<file path="config.mk">
export PLATFORM = ihp-sg13g2
export DESIGN_NAME = wts_noise_controller_flat
export DESIGN_NICKNAME = d
export VERILOG_FILES = /design/src/rtl/wts_noise_pkg.sv /design/src/rtl/wts_noise_controller_if.sv /design/src/rtl/wts_noise_sweep.sv /design/src/rtl/wts_noise_controller.sv /design/src/flat_wrapper.sv
export SDC_FILE = /design/constraint.sdc
export NUM_CORES = 1
export LEC_CHECK = 0
export BUFFER_PORTS_ARGS = -buffer_cell sg13g2_buf_1
export CAP_MARGIN = 20
export CORE_UTILIZATION = 56
export CTS_CLUSTER_DIAMETER = 200
export DETAILED_ROUTE_END_ITERATION = 10
export GPL_ROUTABILITY_DRIVEN = 1
export PLACE_DENSITY = 0.8
export SETUP_SLACK_MARGIN = 0.2
export SKIP_CTS_REPAIR_TIMING = 1
export SYNTH_ARGS = -nofsm -noshare
export SYNTH_HDL_FRONTEND = slang
export SYNTH_HIERARCHICAL = 1
export SYNTH_SLANG_ARGS = --single-unit
</file>
<file path="constraint.sdc">
create_clock -name clk -period 2.2 [get_ports clk]
set_input_delay 0.66 -clock clk [delete_from_list [all_inputs] [get_ports clk]]
set_output_delay 0.66 -clock clk [all_outputs]
set_load 0.02 [all_outputs]
</file>
<file path="src/rtl/wts_noise_pkg.sv">
// ---------------------------------------------------------------------------
// wts_noise_pkg
// Shared constants and types for the noise controller slice.
//   - register addresses decoded from the CPU bus
//   - controller state encoding
//   - frequency ceiling and sweep direction encoding
// ---------------------------------------------------------------------------
package wts_noise_pkg;

    localparam logic [1:0] NOISE_ADDR_FREQ  = 2'd0;
    localparam logic [1:0] NOISE_ADDR_MASK  = 2'd1;
    localparam logic [1:0] NOISE_ADDR_SWEEP = 2'd2;

    localparam logic [4:0] FREQ_MAX     = 5'd31;
    localparam logic       SWEEP_DIR_UP = 1'b0;

    typedef enum logic [1:0] {
        IDLE  = 2'd0,
        RUN   = 2'd1,
        SWEEP = 2'd2
    } noise_state_t;

endpackage

</file>
<file path="src/rtl/wts_noise_controller_if.sv">
// ---------------------------------------------------------------------------
// wts_noise_controller_if
// CPU register-write bus into the noise controller.
//   bus_wrreq    one-cycle write strobe
//   bus_address  register select (2 bits)
//   bus_wdata    write data (8 bits)
// Modports: master = register decoder side, slave = controller side.
// ---------------------------------------------------------------------------
interface wts_noise_controller_if;

    logic       bus_wrreq;
    logic [1:0] bus_address;
    logic [7:0] bus_wdata;

    modport master (
        output bus_wrreq,
        output bus_address,
        output bus_wdata
    );

    modport slave (
        input bus_wrreq,
        input bus_address,
        input bus_wdata
    );

endinterface

</file>
<file path="src/rtl/wts_noise_sweep.sv">
// ---------------------------------------------------------------------------
// wts_noise_sweep
// Sweep tick counter plus the frequency step / end-of-range logic.
// Ports:
//   clk, nreset   system clock, asynchronous active-low reset
//   active        one-cycle 3.579 MHz timing pulse
//   sweep_en      counter runs only while this is high (controller in SWEEP)
//   clr           clears the tick counter (register writes)
//   dir           0 = step up, 1 = step down
//   period        step every period+1 active pulses
//   freq          current frequency count
//   next_freq     frequency after the step (valid with step_valid)
//   step_valid    a step is due this cycle
//   sweep_done    end of range reached; sweep must stop
// Build option: WTS_NOISE_SWEEP_WRAP_EN makes the range wrap instead of
// saturating, and sweep_done is then never raised.
// ---------------------------------------------------------------------------
module wts_noise_sweep
    import wts_noise_pkg::*;
#(
    parameter int SWEEP_W = 6
) (
    input  logic               clk,
    input  logic               nreset,
    input  logic               active,
    input  logic               sweep_en,
    input  logic               clr,
    input  logic               dir,
    input  logic [SWEEP_W-1:0] period,
    input  logic [4:0]         freq,
    output logic [4:0]         next_freq,
    output logic               step_valid,
    output logic               sweep_done
);

    logic [SWEEP_W-1:0] cnt_q, cnt_d;
    logic               hit;

    // NOTE: every signal written here gets a default first so no path leaves
    // it unassigned; otherwise synthesis infers a latch.
    always_comb begin
        cnt_d      = cnt_q;
        next_freq  = freq;
        step_valid = 1'b0;
        sweep_done = 1'b0;
        hit        = sweep_en && active && (cnt_q == period);

        if (clr) begin
            cnt_d = '0;
        end else if (sweep_en && active) begin
            cnt_d = hit ? '0 : cnt_q + SWEEP_W'(1);
        end

        if (hit) begin
            if (dir == SWEEP_DIR_UP) begin
`ifdef WTS_NOISE_SWEEP_WRAP_EN
                next_freq  = freq + 5'd1;   // 31 + 1 wraps to 0 in 5 bits
                step_valid = 1'b1;
`else
                if (freq == FREQ_MAX) begin
                    sweep_done = 1'b1;
                end else begin
                    next_freq  = freq + 5'd1;
                    step_valid = 1'b1;
                end
`endif
            end else begin
`ifdef WTS_NOISE_SWEEP_WRAP_EN
                next_freq  = freq - 5'd1;   // 0 - 1 wraps to 31 in 5 bits
                step_valid = 1'b1;
`else
                if (freq == 5'd0) begin
                    sweep_done = 1'b1;
                end else begin
                    next_freq  = freq - 5'd1;
                    step_valid = 1'b1;
                end
`endif
            end
        end
    end

    // NOTE: sequential state uses non-blocking assignments so every flop
    // samples its pre-edge value, independent of statement order.
    always_ff @(posedge clk or negedge nreset) begin
        if (!nreset) cnt_q <= '0;
        else         cnt_q <= cnt_d;
    end

endmodule

</file>
<file path="src/rtl/wts_noise_controller.sv">
// ---------------------------------------------------------------------------
// wts_noise_controller
// Register-programmed sequencer for the shared noise generator. Holds the
// frequency count and per-channel noise mask, enables the generator while
// any channel takes noise, gates the noise bit per channel, and runs an
// optional automatic frequency sweep timed by the 3.579 MHz active pulse.
// Ports:
//   clk, nreset          system clock, asynchronous active-low reset
//   active               one-cycle 3.579 MHz timing pulse
//   bus                  CPU register-write bus (slave modport)
//   noise_in             noise bit from the generator
//   reg_frequency_count  frequency count to the generator
//   noise_enable         generator enable
//   ch_noise             per-channel gated noise, 1-cycle latency
//   sweep_busy           sweep is running
// Build option: WTS_NOISE_SWEEP_WRAP_EN (sweep wraps instead of saturating).
// ---------------------------------------------------------------------------
module wts_noise_controller
    import wts_noise_pkg::*;
#(
    parameter int CHANNELS = 4,
    parameter int SWEEP_W  = 6
) (
    input  logic                 clk,
    input  logic                 nreset,
    input  logic                 active,
    wts_noise_controller_if.slave bus,
    input  logic                 noise_in,
    output logic [4:0]           reg_frequency_count,
    output logic                 noise_enable,
    output logic [CHANNELS-1:0]  ch_noise,
    output logic                 sweep_busy
);

    noise_state_t        state_q, state_d;
    logic [4:0]          freq_q, freq_d;
    logic [CHANNELS-1:0] mask_q, mask_d;
    logic                sweep_en_q, sweep_en_d;
    logic                dir_q, dir_d;
    logic [SWEEP_W-1:0]  period_q, period_d;
    logic                noise_enable_q, noise_enable_d;
    logic                sweep_busy_q, sweep_busy_d;
    logic [CHANNELS-1:0] ch_noise_q, ch_noise_d;

    logic                cnt_clr;
    logic                run_sweep;
    logic [4:0]          next_freq;
    logic                step_valid;
    logic                sweep_done;
    logic [5:0]          wdata_period;

    assign wdata_period = bus.bus_wdata[5:0];

    // The counter only runs when the controller is and stays in SWEEP, so a
    // mask clear freezes it on the same cycle the state heads to IDLE.
    assign run_sweep = (state_q == SWEEP) && (state_d == SWEEP);

    wts_noise_sweep #(
        .SWEEP_W (SWEEP_W)
    ) u_sweep (
        .clk        (clk),
        .nreset     (nreset),
        .active     (active),
        .sweep_en   (run_sweep),
        .clr        (cnt_clr),
        .dir        (dir_q),
        .period     (period_q),
        .freq       (freq_q),
        .next_freq  (next_freq),
        .step_valid (step_valid),
        .sweep_done (sweep_done)
    );

    // Next-state: registers, sweep stepping and FSM.
    always_comb begin
        state_d    = state_q;
        freq_d     = freq_q;
        mask_d     = mask_q;
        sweep_en_d = sweep_en_q;
        dir_d      = dir_q;
        period_d   = period_q;
        cnt_clr    = 1'b0;

        if (step_valid) freq_d     = next_freq;
        if (sweep_done) sweep_en_d = 1'b0;

        // CPU writes override a coincident sweep step entirely.
        if (bus.bus_wrreq) begin
            case (bus.bus_address)
                NOISE_ADDR_FREQ: begin
                    freq_d     = bus.bus_wdata[4:0];
                    sweep_en_d = sweep_en_q;
                    cnt_clr    = 1'b1;
                end
                NOISE_ADDR_MASK: begin
                    mask_d = bus.bus_wdata[CHANNELS-1:0];
                end
                NOISE_ADDR_SWEEP: begin
                    freq_d     = freq_q;
                    sweep_en_d = bus.bus_wdata[7];
                    dir_d      = bus.bus_wdata[6];
                    period_d   = SWEEP_W'(wdata_period);
                    cnt_clr    = 1'b1;
                end
                default: ;  // reserved address: write ignored
            endcase
        end

        if (mask_q == '0)     state_d = IDLE;
        else if (sweep_en_q)  state_d = SWEEP;
        else                  state_d = RUN;
    end

    // Output flops track the state being entered so they change together
    // with state_q.
    always_comb begin
        noise_enable_d = (state_d != IDLE);
        sweep_busy_d   = (state_d == SWEEP);
        ch_noise_d     = (state_q == IDLE) ? '0 : ({CHANNELS{noise_in}} & mask_q);
    end

    always_ff @(posedge clk or negedge nreset) begin
        if (!nreset) begin
            state_q        <= IDLE;
            freq_q         <= '0;
            mask_q         <= '0;
            sweep_en_q     <= 1'b0;
            dir_q          <= 1'b0;
            period_q       <= '0;
            noise_enable_q <= 1'b0;
            sweep_busy_q   <= 1'b0;
            ch_noise_q     <= '0;
        end else begin
            state_q        <= state_d;
            freq_q         <= freq_d;
            mask_q         <= mask_d;
            sweep_en_q     <= sweep_en_d;
            dir_q          <= dir_d;
            period_q       <= period_d;
            noise_enable_q <= noise_enable_d;
            sweep_busy_q   <= sweep_busy_d;
            ch_noise_q     <= ch_noise_d;
        end
    end

    assign reg_frequency_count = freq_q;
    assign noise_enable        = noise_enable_q;
    assign sweep_busy          = sweep_busy_q;
    assign ch_noise            = ch_noise_q;

endmodule

</file>
<file path="src/flat_wrapper.sv">
// flat-port wrapper written by rule: the top's interface ports become plain ports
module wts_noise_controller_flat import wts_noise_pkg::*;
#(
    parameter int CHANNELS = 4,
    parameter int SWEEP_W  = 6
)
  (clk, nreset, active, noise_in, reg_frequency_count, noise_enable, ch_noise, sweep_busy, bus_bus_wrreq, bus_bus_address, bus_bus_wdata);
  wts_noise_controller_if bus_i ();
  input  logic clk;
  input  logic nreset;
  input  logic active;
  input  logic noise_in;
  output logic [4:0] reg_frequency_count;
  output logic noise_enable;
  output logic [CHANNELS-1:0] ch_noise;
  output logic sweep_busy;
  input wire logic [$bits(bus_i.bus_wrreq)-1:0] bus_bus_wrreq;
  input wire logic [$bits(bus_i.bus_address)-1:0] bus_bus_address;
  input wire logic [$bits(bus_i.bus_wdata)-1:0] bus_bus_wdata;
  assign bus_i.bus_wrreq = bus_bus_wrreq;
  assign bus_i.bus_address = bus_bus_address;
  assign bus_i.bus_wdata = bus_bus_wdata;
  wts_noise_controller #(.CHANNELS(CHANNELS), .SWEEP_W(SWEEP_W)) u_core (.clk(clk), .nreset(nreset), .active(active), .bus(bus_i), .noise_in(noise_in), .reg_frequency_count(reg_frequency_count), .noise_enable(noise_enable), .ch_noise(ch_noise), .sweep_busy(sweep_busy));
endmodule
</file>
* After elaboration in Yosys (flattened, before gate mapping)
Index checks and enable logic that the tools add are counted.
Word-level totals: input bits 15, bits in registers 31, output and inout port bits 11, word-level logic and storage cells 60
Operators by class: reduce and logical (&&, ||, !) cells 12, eq/ne operators 8, bitwise operators 1, $add $sub $neg 3, muxes and demuxes 26
Operators with widths (count):
- 5-bit 2-to-1 mux | 6
- 6-bit 2-to-1 mux | 3
- 1-bit 2-to-1 mux | 12
- 5-bit case mux with 2 select lines | 1
- 6-bit by 1-bit adder with 6-bit output, second input constant | 1
- 2-bit == test, second input constant | 3
- 6-bit == test | 1
- 5-bit by 1-bit adder with 5-bit output, second input constant | 1
- 5-bit == test, second input constant | 1
- 5-bit logical NOT | 1
- 5-bit by 1-bit subtractor with 5-bit output, second input constant | 1
- 4-bit AND | 1
- 2-bit logical NOT | 2
- 4-bit logical NOT | 1
- 2-bit 2-to-1 mux | 2
- 4-bit 2-to-1 mux | 1
- 2-bit != test, second input constant | 2
- 2-bit AND reduction | 2
- 2-bit nonzero test | 2
- 1-bit logical AND | 3
- 2-bit by 1-bit == test with 1-bit output, second input constant | 1
- 1-bit case mux with 2 select lines | 1
- 2-bit OR reduction | 1

* Longest topological paths before layout
Gate-level depths: netlist (run 1).
word-level depth 10, gate-level depth with buffers 10, gate-level depth less buffers 9

* By module
The synthesis (run 1) kept the hierarchy.
By module, submodules not included:
- wts_noise_controller | seq. area each 1175.7 um^2, cells an instance 82, area an instance 1776.3 um^2, instances 1
- wts_noise_sweep | seq. area each 293.9 um^2, cells an instance 85, area an instance 1130.3 um^2, instances 1

* Worst setup path before layout (run 1)
Ideal clock, no wire load.
kind in2reg, start in active, end reg u_core.freq_q[0], in the netlist u_core/reg_frequency_count[0], slack 0.503 ns, required time 2.062 ns, arrival 1.559 ns, stages 7, setup time 0.138 ns, buffers on the path 1, cell sequence and2_1 nand4_1 nor4_2 buf_8 and2_1 o21ai_1 a221oi_1
On the way: cells in the longest elaborated chain, start to end 6, elaborated cells on any way between the ends 7, classes of those cells 5 x mux; 2 x reduce/logical
RTL lines:
- start: declaration | RTL line flat_wrapper.sv:11 | input logic active;
- 1-bit logical AND * (2 in series) | RTL line wts_noise_sweep.sv:46 | hit = sweep_en && active && (cnt_q == period);
- 1-bit 2-to-1 mux * | RTL line wts_noise_sweep.sv:54 | if (hit) begin
- net u_core.step_valid | RTL line wts_noise_controller.sv:48 | logic step_valid;
- 5-bit 2-to-1 mux * | RTL line wts_noise_controller.sv:84 | if (step_valid) freq_d = next_freq;
- 5-bit case mux with 2 select lines | RTL line wts_noise_controller.sv:89 | case (bus.bus_address)
- 5-bit 2-to-1 mux * | RTL line wts_noise_controller.sv:88 | if (bus.bus_wrreq) begin
- end signal: assignment | RTL line wts_noise_controller.sv:135 | freq_q <= freq_d;
- end: declaration | RTL line wts_noise_controller.sv:36 | logic [4:0] freq_q, freq_d;
The timed path passes the listed nets; every way through them passes the cells marked *. A chain may end at the register's enable or synchronous reset.

* Worst setup path in the final report (run 1)
start in active, end reg u_core.freq_q[0], in the netlist u_core/reg_frequency_count[0]
On the way: cells in the longest elaborated chain, start to end 6, elaborated cells on any way between the ends 7, classes of those cells 5 x mux; 2 x reduce/logical
RTL lines:
- 1-bit logical AND * (2 in series) | RTL line wts_noise_sweep.sv:46
- 5-bit 2-to-1 mux * | RTL line wts_noise_sweep.sv:54
- net u_core.next_freq[0] | RTL line wts_noise_controller.sv:47 | logic [4:0] next_freq;
- 5-bit 2-to-1 mux * | RTL line wts_noise_controller.sv:84
- 5-bit case mux with 2 select lines | RTL line wts_noise_controller.sv:89
- 5-bit 2-to-1 mux * | RTL line wts_noise_controller.sv:88
Marks and branches as above.

==> results.tsv, run 1 <==
stage	metric	value	unit
critical_path	critical path's top delay family	simple AND/OR/NAND/NOR gates	
synthesis	sequential element share of the synthesized area	50.6	%
place	number of buffers added on ports	25	
power_and_ir_drop	power density over the cells	407	nW/µm²
global_routing	vias in the first global route	1287	
floorplanning	Die Height	107	µm
critical_path	Worst R2R End	u_core/reg_frequency_count[0]	
final_layout	sequential cell area	1470	µm²
power_and_ir_drop	combinational power share	13.6	%
drt	average wire per standard cell	23.3	µm
floorplanning	die area	11500	µm²
global_routing	GRT busiest layer	Metal2	
clock_tree	Clk Latency, worst-skew pair	0.21	ns
place	Setup WS pre-CTS	0.279	ns
critical_path	reg2reg path depth	11	
place	Cells after DPL	198	
drt	via count	1285	
min_path	Hold Crit Start	u_core/sweep_en_q	
clock_tree	clock-pin slew on the worst setup and hold paths	0.04	ns
global_routing	GR Overflow Total	0	
floorplanning	Initial Utilization	59.7	%
critical_path	cell mode on critical path	buf_1	
synthesis	Net Count, Synth	182	
min_path	WHS Path Cells	1	
timing	f_max	587	MHz
min_path	hold crit path type	reg -> reg	
synthesis	Syn. warnings	5	
global_routing	Metal2 Resource Use GR	16.7	%
global_routing	first-pass GRT wire length	7970	µm
floorplanning	Tapcell Cnt	0	
power_and_ir_drop	P_int	1.05	mW
power_and_ir_drop	clock share of power	21.0	%
global_routing	Metal4 usage	0	%
synthesis	cells after synthesis	167	
critical_path	Crit Path Max Fanout	8	
final_layout	most frequent cells in the layout	35 x buf_1, 30 x dfrbpq_1, 25 x inv_1	
min_path	hold path endpoint	u_core/state_q[0]	
clock_tree	root buffer cell	buf_4	
critical_path	Largest stage delay, worst path	0.19	ns
run_status	status	complete, no violations	
critical_path	Critical Path AT	1.78	ns
clock_tree	cts bufs inserted	9	
final_layout	Nets	224	
floorplanning	total core area	4870	µm²
final_layout	Fillers	245	
global_routing	Metal3 usage	9.87	%
drt	antenna-violating nets left	0	
critical_path	crit path kind	in -> reg	
critical_path	r2r startpoint	u_core/mask_q[0]	
power_and_ir_drop	Net Switching	0.264	mW
drt	DRC	0	
timing	setup ws final	0.498	ns
power_and_ir_drop	Lkg Pwr	117	nW
clock_tree	CTS H-tree depth	3	
timing	setup TNS	0	ns
final_layout	share of cells above drive strength 1	7.18	%
floorplanning	row count	18	
timing	final setup vio count	0	
drt	Pre-antenna DRT Iters	4	
clock_tree	clk sinks	30	
critical_path	CP cell instances	buf_1 -> and2_1 -> nand4_1 -> nor4_2 -> buf_1 -> buf_1 -> nand2b_1 -> nand4_1 -> inv_1 -> a221oi_1	
timing	RSZ-0062 raised after global routing	false	
critical_path	CP endpoint kind	flip-flop	
drt	drt total wl	4870	µm
power_and_ir_drop	Switching Share	20.1	%
power_and_ir_drop	Max VDD drop	2.40	mV
critical_path	Critical Path Source Type	input pin	
final_layout	Layout Cells excl Fill	209	
clock_tree	maximum buffer depth of the clock tree	2	
final_layout	Layout area overhead	10.8	%
synthesis	Synth Cell Area	2910	µm²
power_and_ir_drop	Seq pwr share	65.3	%
final_layout	commonest non-fill, non-tap cell in the layout	buf_1	
timing	Slew Viols, Final	0	
clock_tree	CTS tree	built	
critical_path	Worst Path Buf+Inv	4	
critical_path	FF-to-FF setup slack	0.51	ns
global_routing	largest net degree at the start of global routing	9	
timing	Tmin final	1.70	ns
run	Max Cap Viol	0	
synthesis	ys flop type	dfrbpq_1	
global_routing	gr usage total	6.43	%
timing	worst slew pin tran	0.389	ns
global_routing	antenna violations before repair	0	
critical_path	Crit-path slowest cell	buf_1	
timing	Max-slew headroom	84.5	%
final_layout	Multi-input gate area	1220	µm²
floorplanning	I/O pin cnt	26	
final_layout	diode count	0	
timing	crit share post-route	77.4	%
synthesis	count of cell types in the netlist	31	
floorplanning	die extent in x	107	µm
timing	Final Hold Fails	0	
timing	max-fanout violation count	0	
critical_path	WP data required	2.27	ns
timing	clk_skew	0.00496	ns
synthesis	#FFs+latches synth	30	
place	gp weighted congestion	0.477	
drt	DR vias/cell	6.15	
synthesis	syn_area_per_cell	17.4	µm²
place	post-DP HPWL	3880	µm
drt	initial DRC count	83	
## registers in the layout (all words and copies together), names as in the netlist
signal and flops:
u_core/state_q 2, u_core/dir_q 1, u_core/period_q 6, u_core/noise_enable 1
u_core/ch_noise 4, u_core/sweep_en_q 1, u_core/mask_q 4, u_core/reg_frequency_count 5
u_core/u_sweep/cnt_q 6
## cell families (layout without fill, tap and decap cells)
| logic type | Yosys count | after routing | share of synthesized area, % |
|---|---|---|---|
| multiplexers | 12 | 12 | 7.49 |
| buffers and inverters | 28 | 70 | 7.87 |
| AND/OR/NAND/NOR | 62 | 62 | 19.7 |
| AO/OA/AOI/OAI | 24 | 24 | 8.86 |
| flip-flops | 30 | 30 | 50.6 |
| XOR/XNOR | 11 | 11 | 5.49 |
## cell usage after synthesis, drive strengths merged, types with 5 or more instances
cell    count  area (µm²)
a221oi      5        72.6
o21ai      11        99.8
nor3        8        79.8
nand2       8        58.1
xor2        6        87.1
nand4       5        54.4
nand3       5        45.4
dfrbpq     30        1470
nor2       16         116
mux2       12         218
xnor2       5        72.6
nor4        5        65.3
inv        24         136
## through the flow
stage | hold slack, ns | power, mW | utilization (%) | cell area (µm²)
3_5_place_dp | 0.244 | 1.04 | 63.1 | 3070
2_1_floorplan | 0.232 | 0.985 | - | 2910
3_3_place_gp | 0.237 | 1.03 | 63.1 | 3070
4_1_cts | 0.259 | 1.32 | 66.0 | 3210
5_1_grt | 0.273 | 1.37 | 66.2 | 3220
6_report | 0.258 | 1.31 | 66.2 | 3220
## worst max-delay path by stage
stage | slack [ns] | from | depth (start not counted) | endpoint
final | 0.50 | active | 10 | u_core/reg_frequency_count[0]
after global routing | 0.30 | u_core/mask_q[2] | 11 | u_core/reg_frequency_count[0]
after CTS | 0.39 | u_core/mask_q[2] | 11 | u_core/reg_frequency_count[0]
after detailed placement | 0.28 | active | 10 | u_core/reg_frequency_count[0]
after global placement | 0.34 | active | 10 | u_core/reg_frequency_count[0]
after floorplan | 0.50 | active | 7 | u_core/reg_frequency_count[0]
## layout make-up
| class | count | area share (%) |
|---|---|---|
| sequential | 30 | 45.6 |
| multi-input combinational | 109 | 37.9 |
| timing repair buffer | 35 | 7.89 |
| inverter | 24 | 4.23 |
| clock buffer | 9 | 4.06 |
| clock inverter | 2 | 0.338 |
## power by group through the flow
stage / clock (mW) / sequential (mW) / combinational, mW
after floorplan: 0 / 0.869 / 0.116
after global placement: 0 / 0.860 / 0.169
after detailed placement: 0 / 0.863 / 0.177
after CTS: 0.283 / 0.857 / 0.179
after global routing: 0.305 / 0.863 / 0.199
final: 0.276 / 0.857 / 0.179
## metal layers
metal / vias up / routed length (µm)
Metal5: - / 0
Metal4: 0 / 105
Metal3: 22 / 2200
Metal2: 586 / 2570
Metal1: 677 / -
(Power assumes the default switching activity.)
==> run 2: changes to the inputs <==
- clock period: 2.2 -> 1.7 ns (I/O delays scaled with it)
==> run 2 against run 1 <==
Count of clock-buffer cells in the layout unchanged. Wire length up 11%. Critical path depth stayed put. Sequential share of layout area is 1.6 points lower. Sequential power increased by 30%. Clock skew is 0.0035 ns higher. Die area did not move. Total power increased by 32%. Global-route usage up 0.55 points. Register-to-register slack got worse by 0.37 ns. Worst setup slack got worse by 0.35 ns. Utilization rose by 2.7 points. Largest cell class unchanged. Highest routed layer unchanged.
==> results.tsv, run 2 (synthesis results as in run 1) <==
stage	metric	value	unit	change
floorplanning	Die Height	107	µm	unchanged
place	post-DP HPWL	4120	µm	+6.1%
floorplanning	total core area	4870	µm²	unchanged
clock_tree	CTS tree	built		
global_routing	antenna violations before repair	0		unchanged
power_and_ir_drop	Switching Share	20.9	%	+0.80 points
global_routing	largest net degree at the start of global routing	9		unchanged
drt	DRC	0		unchanged
final_layout	most frequent cells in the layout	40 x buf_1, 26 x dfrbpq_1, 24 x inv_1		
drt	drt total wl	5390	µm	+11%
power_and_ir_drop	P_int	1.36	mW	+30%
power_and_ir_drop	power density over the cells	515	nW/µm²	+26%
timing	clk_skew	0.00848	ns	+0.00351 ns
power_and_ir_drop	total power	1.73	mW	+32%
final_layout	Layout area overhead	15.4	%	
run	Max Cap Viol	0		unchanged
power_and_ir_drop	combinational power share	14.2	%	+0.6 points
critical_path	Critical Path AT	1.64	ns	-0.14 ns
power_and_ir_drop	Lkg Pwr	112	nW	-4.3%
timing	Final Hold Fails	0		unchanged
critical_path	crit path kind	reg -> reg		
global_routing	vias in the first global route	1343		+4.4%
timing	crit share post-route	91.6	%	
timing	RSZ-0062 raised after global routing	true		
drt	via count	1391		+8.2%
drt	antenna-violating nets left	0		unchanged
drt	initial DRC count	88		+6.0%
floorplanning	I/O pin cnt	26		unchanged
floorplanning	row count	18		unchanged
timing	f_max	642	MHz	
global_routing	gr usage total	6.97	%	+0.55 points
floorplanning	Initial Utilization	59.7	%	unchanged
global_routing	GR Overflow Total	0		unchanged
drt	Pre-antenna DRT Iters	4		unchanged
timing	Max-slew headroom	88.5	%	+4.1 points
min_path	hold crit path type	reg -> reg		
place	number of buffers added on ports	25		unchanged
timing	setup TNS	0	ns	unchanged
final_layout	commonest non-fill, non-tap cell in the layout	buf_1		
clock_tree	root buffer cell	buf_4		
final_layout	diode count	0		unchanged
timing	final setup vio count	0		unchanged
drt	DR vias/cell	6.35		+3.3%
critical_path	Crit Path Max Fanout	7		-1
floorplanning	Tapcell Cnt	0		unchanged
clock_tree	cts bufs inserted	9		unchanged
drt	average wire per standard cell	24.6	µm	+5.7%
critical_path	CP endpoint kind	flip-flop		
run_status	status	complete, no violations		
timing	Slew Viols, Final	0		unchanged
clock_tree	maximum buffer depth of the clock tree	2		unchanged
power_and_ir_drop	clock share of power	21.3	%	+0.3 points
timing	max-fanout violation count	0		unchanged
critical_path	WP data required	1.78	ns	-0.49 ns
clock_tree	CTS H-tree depth	3		unchanged
global_routing	first-pass GRT wire length	8470	µm	+6.2%
critical_path	Critical Path Source Type	flip-flop		
final_layout	Nets	234		+4.5%
clock_tree	clock-pin slew on the worst setup and hold paths	0.04	ns	about the same
place	gp weighted congestion	0.472		-1.0%
clock_tree	clk sinks	30		unchanged
timing	Tmin final	1.56	ns	
power_and_ir_drop	Max VDD drop	2.90	mV	+21%
timing	worst slew pin tran	0.287	ns	-0.102 ns
final_layout	share of cells above drive strength 1	15.1	%	+7.9 points
clock_tree	Clk Latency, worst-skew pair	0.22	ns	about the same
power_and_ir_drop	Seq pwr share	64.6	%	-0.7 points
floorplanning	die area	11500	µm²	unchanged
power_and_ir_drop	Net Switching	0.361	mW	+37%
floorplanning	die extent in x	107	µm	unchanged
## run 2: cell count changes in the layout (fill, tap and decap cells not counted), moves of 4 or more
cell      before  now
buf_1         35   40
nor2_1        16   11
nor2_2         0    5
buf_2          0    4
dfrbpq_1      30   26
dfrbpq_2       0    4
## run 2: per-stage QoR
stage | worst slack (ns) | cell area [µm²] | hold WS (ns) | cells | utilization (%)
2_1_floorplan | 0.170 | 2920 | 0.232 | 167 | -
4_1_cts | 0.0314 | 3230 | 0.259 | 210 | 66.3
6_report | 0.143 | 3350 | 0.260 | 219 | 68.9
3_3_place_gp | 0.0610 | 3090 | 0.236 | 199 | 63.4
3_5_place_dp | -0.0261 | 3090 | 0.241 | 199 | 63.4
5_1_grt | 0.0415 | 3350 | 0.273 | 219 | 68.9
## run 2: worst max-delay path, cell delays in order, from the launching register on
cell and delay, ns:
dfrbpq_2 0.20, nor4_2 0.06, nor4_2 0.19, and2_1 0.14, nand4_1 0.13, nor4_2 0.18
buf_2 0.17, nand4_1 0.11, o21ai_1 0.07, inv_1 0.05, a221oi_1 0.12
## run 2: layout make-up
| cell class | instances | area, µm² |
|---|---|---|
| Multi-Input combinational cell | 109 | 1260 |
| Sequential cell | 30 | 1480 |
| Inverter | 24 | 138 |
| Clock inverter | 2 | 10.9 |
| Clock buffer | 9 | 131 |
| Timing Repair Buffer | 45 | 341 |
| Fill cell | 232 | 1510 |
## run 2: final timing paths
| check | cells after the start | endpoint | slack, ns | from |
|---|---|---|---|---|
| max in group asynchronous | 3 | u_core/noise_enable | 0.72 | nreset |
| worst max register to register | 10 | u_core/reg_frequency_count[2] | 0.14 | u_core/mask_q[1] |
| worst max-delay path | 10 | u_core/reg_frequency_count[2] | 0.14 | u_core/mask_q[1] |
| worst min-delay path | 1 | u_core/state_q[0] | 0.26 | u_core/sweep_en_q |
| worst min register to register | 1 | u_core/state_q[0] | 0.26 | u_core/sweep_en_q |
| min in group asynchronous | 1 | u_core/u_sweep/cnt_q[2] | 0.60 | nreset |
## run 2: routing by layer
| layer | vias up | wire length, µm | GRT usage (%) |
|---|---|---|---|
| Metal1 | 700 | - | - |
| Metal2 | 605 | 2730 | 18.6 |
| Metal3 | 86 | 2190 | 10.1 |
| Metal4 | 0 | 470 | 0.300 |
| Metal5 | - | 0 | 0 |
## run 2: power by group through the flow
stage	clock, mW	combinational, mW	sequential [mW]
finish	0.367	0.244	1.11
global placement	0	0.221	1.11
detailed placement	0	0.235	1.12
CTS	0.378	0.236	1.11
floorplan	0	0.152	1.13
global route	0.409	0.268	1.12
==> run 3: changes to the inputs <==
- CORE_ASPECT_RATIO: unset -> 1.5
- CORE_UTILIZATION: 56 -> 47
- PLACE_DENSITY: 0.8 -> 0.69
- REMOVE_ABC_BUFFERS: unset -> 1
==> run 3 against run 2 <==
Combinational power barely moved. Sequential share of layout area increased by 0.23 points. Utilization is 13 points lower. Global-route usage is 1.2 points lower. Register-to-register slack worse by 0.08 ns. Largest cell class unchanged.
==> results.tsv, run 3 (synthesis results as in run 1) <==
stage	metric	value	unit	change
timing	crit share post-route	96.0	%	+4.5 points
drt	initial DRC count	112		+27%
global_routing	gr usage total	5.73	%	-1.2 points
global_routing	largest net degree at the start of global routing	9		unchanged
place	post-DP HPWL	4120	µm	about the same
timing	Slew Viols, Final	0		unchanged
critical_path	crit path kind	reg -> reg		
timing	max-fanout violation count	0		unchanged
power_and_ir_drop	Max VDD drop	3.49	mV	+20%
power_and_ir_drop	Net Switching	0.350	mW	-2.9%
place	Setup WS pre-CTS	0.00516	ns	+0.0313 ns
power_and_ir_drop	Switching Share	20.4	%	-0.55 points
drt	via count	1335		-4.0%
final_layout	share of cells above drive strength 1	12.8	%	-2.3 points
power_and_ir_drop	P_int	1.37	mW	+0.45%
drt	Pre-antenna DRT Iters	4		unchanged
global_routing	first-pass GRT wire length	7830	µm	-7.6%
timing	Hold Slack	0.289	ns	+0.0282 ns
power_and_ir_drop	Seq pwr share	64.8	%	+0.2 points
critical_path	Critical Path Source Type	flip-flop		
drt	average wire per standard cell	23.9	µm	-3.0%
clock_tree	Clk Latency, worst-skew pair	0.22	ns	about the same
floorplanning	Tapcell Cnt	0		unchanged
final_layout	commonest non-fill, non-tap cell in the layout	buf_1		
drt	drt total wl	5230	µm	-3.0%
timing	Tmin final	1.63	ns	+0.0759 ns
critical_path	WP data required	1.78	ns	about the same
timing	RSZ-0062 raised after global routing	true		
global_routing	GR Overflow Total	0		unchanged
timing	worst slew pin tran	0.243	ns	-0.0449 ns
floorplanning	row count	25		+7
critical_path	CP endpoint kind	flip-flop		
clock_tree	clk sinks	30		unchanged
floorplanning	die area	13000	µm²	+14%
critical_path	Crit Path Max Fanout	6		-1
min_path	hold crit path type	reg -> reg		
clock_tree	root buffer cell	buf_4		
run_status	status	complete, no violations		
min_path	Hold Crit Start	u_core/mask_q[1]		
power_and_ir_drop	total power	1.72	mW	-0.24%
final_layout	Core Util, Final	55.4	%	-13 points
drt	DRC	0		unchanged
global_routing	vias in the first global route	1228		-8.6%
floorplanning	total core area	6030	µm²	+24%
power_and_ir_drop	clock share of power	20.9	%	-0.4 points
floorplanning	I/O pin cnt	26		unchanged
place	number of buffers added on ports	25		unchanged
power_and_ir_drop	Lkg Pwr	180	nW	+60%
timing	Max-slew headroom	90.3	%	+1.8 points
clock_tree	CTS tree	built		
final_layout	Design Area, Final	3340	µm²	-0.27%
clock_tree	clock-pin slew on the worst setup and hold paths	0.04	ns	about the same
drt	DR vias/cell	6.10		-4.0%
final_layout	most frequent cells in the layout	41 x buf_1, 24 x dfrbpq_1, 23 x inv_1		
place	gp weighted congestion	0.487		+3.0%
place	Cells after DPL	203		+2.0%
clock_tree	CTS H-tree depth	3		unchanged
place	Placed Area	3120	µm²	+1.2%
timing	setup TNS	0	ns	unchanged
critical_path	Worst R2R End	u_core/reg_frequency_count[3]		
timing	clk_skew	0.00347	ns	-0.00501 ns
clock_tree	cts bufs inserted	9		unchanged
run	Max Cap Viol	0		unchanged
drt	antenna-violating nets left	0		unchanged
global_routing	antenna violations before repair	0		unchanged
critical_path	reg2reg path depth	12		+2
min_path	hold path endpoint	u_core/ch_noise[1]		
final_layout	Layout Cells excl Fill	219		unchanged
floorplanning	Die Height	131	µm	+23%
power_and_ir_drop	combinational power share	14.3	%	about the same
min_path	WHS Path Cells	2		+1
final_layout	Layout area overhead	15.0	%	
timing	final setup vio count	0		unchanged
timing	f_max	612	MHz	-4.6%
critical_path	FF-to-FF setup slack	0.07	ns	-0.08 ns
final_layout	Nets	234		unchanged
floorplanning	die extent in x	99.2	µm	-7.3%
final_layout	diode count	0		unchanged
timing	setup ws final	0.0672	ns	-0.0759 ns
floorplanning	Initial Utilization	48.2	%	-12 points
timing	Final Hold Fails	0		unchanged
power_and_ir_drop	power density over the cells	515	nW/µm²	about the same
critical_path	Critical Path AT	1.71	ns	+0.07 ns
clock_tree	maximum buffer depth of the clock tree	2		unchanged
critical_path	r2r startpoint	u_core/sweep_en_q		
-- run 3: changes by cell type in the layout (fill, tap and decap cells not counted), moves of 2 or more --
cell / delta
dfrbpq_1: -2
dfrbpq_2: +2
nor2_1: +5
nor2_2: -5
-- run 3: worst max-delay path, cell delays in order, from the launching register on --
cell      delay [ns]
dfrbpq_2        0.20
inv_4           0.03
nor4_2          0.15
buf_2           0.12
and2_1          0.11
nand4_1         0.13
nor4_2          0.20
buf_2           0.16
buf_8           0.09
nand3_1         0.08
o21ai_1         0.05
inv_1           0.05
a221oi_1        0.11
-- run 3: layout make-up --
cell class	instances	area, µm²
Fill cell	358	2690
Clock inverter	2	10.9
Timing Repair Buffer	45	348
Sequential cell	30	1480
Clock buffer	9	131
Multi-Input combinational cell	109	1230
Inverter	24	143
-- run 3: power by group through the flow --
stage / Combinational, mW / Clock [mW] / Sequential, mW
finish: 0.245 / 0.360 / 1.12
global route: 0.271 / 0.403 / 1.12
CTS: 0.235 / 0.366 / 1.11
detailed placement: 0.236 / 0 / 1.11
global placement: 0.227 / 0 / 1.11
floorplan: 0.131 / 0 / 1.13
-- run 3: metal layers --
layer / up-vias / routed length [µm] / share of wire [%] / GRT usage, %
Metal1: 694 / - / - / -
Metal5: - / 0 / 0 / 0
Metal3: 71 / 1760 / 34 / 6.55
Metal4: 0 / 313 / 6.0 / 0.0725
Metal2: 570 / 3170 / 60 / 17.4
-- run 3: how the worst max path moves through the flow --
stage                 startpoint                            end  slack (ns)  cells past startpoint
3_3_place_gp              active  u_core/reg_frequency_count[0]        0.06                     10
4_1_cts         u_core/mask_q[3]  u_core/reg_frequency_count[0]        0.08                     12
6_report       u_core/sweep_en_q  u_core/reg_frequency_count[3]        0.07                     12
5_1_grt        u_core/sweep_en_q  u_core/reg_frequency_count[3]       -0.02                     12
2_1_floorplan  u_core/state_q[1]  u_core/reg_frequency_count[0]        0.03                      8
3_5_place_dp              active  u_core/reg_frequency_count[0]       0.005                     10
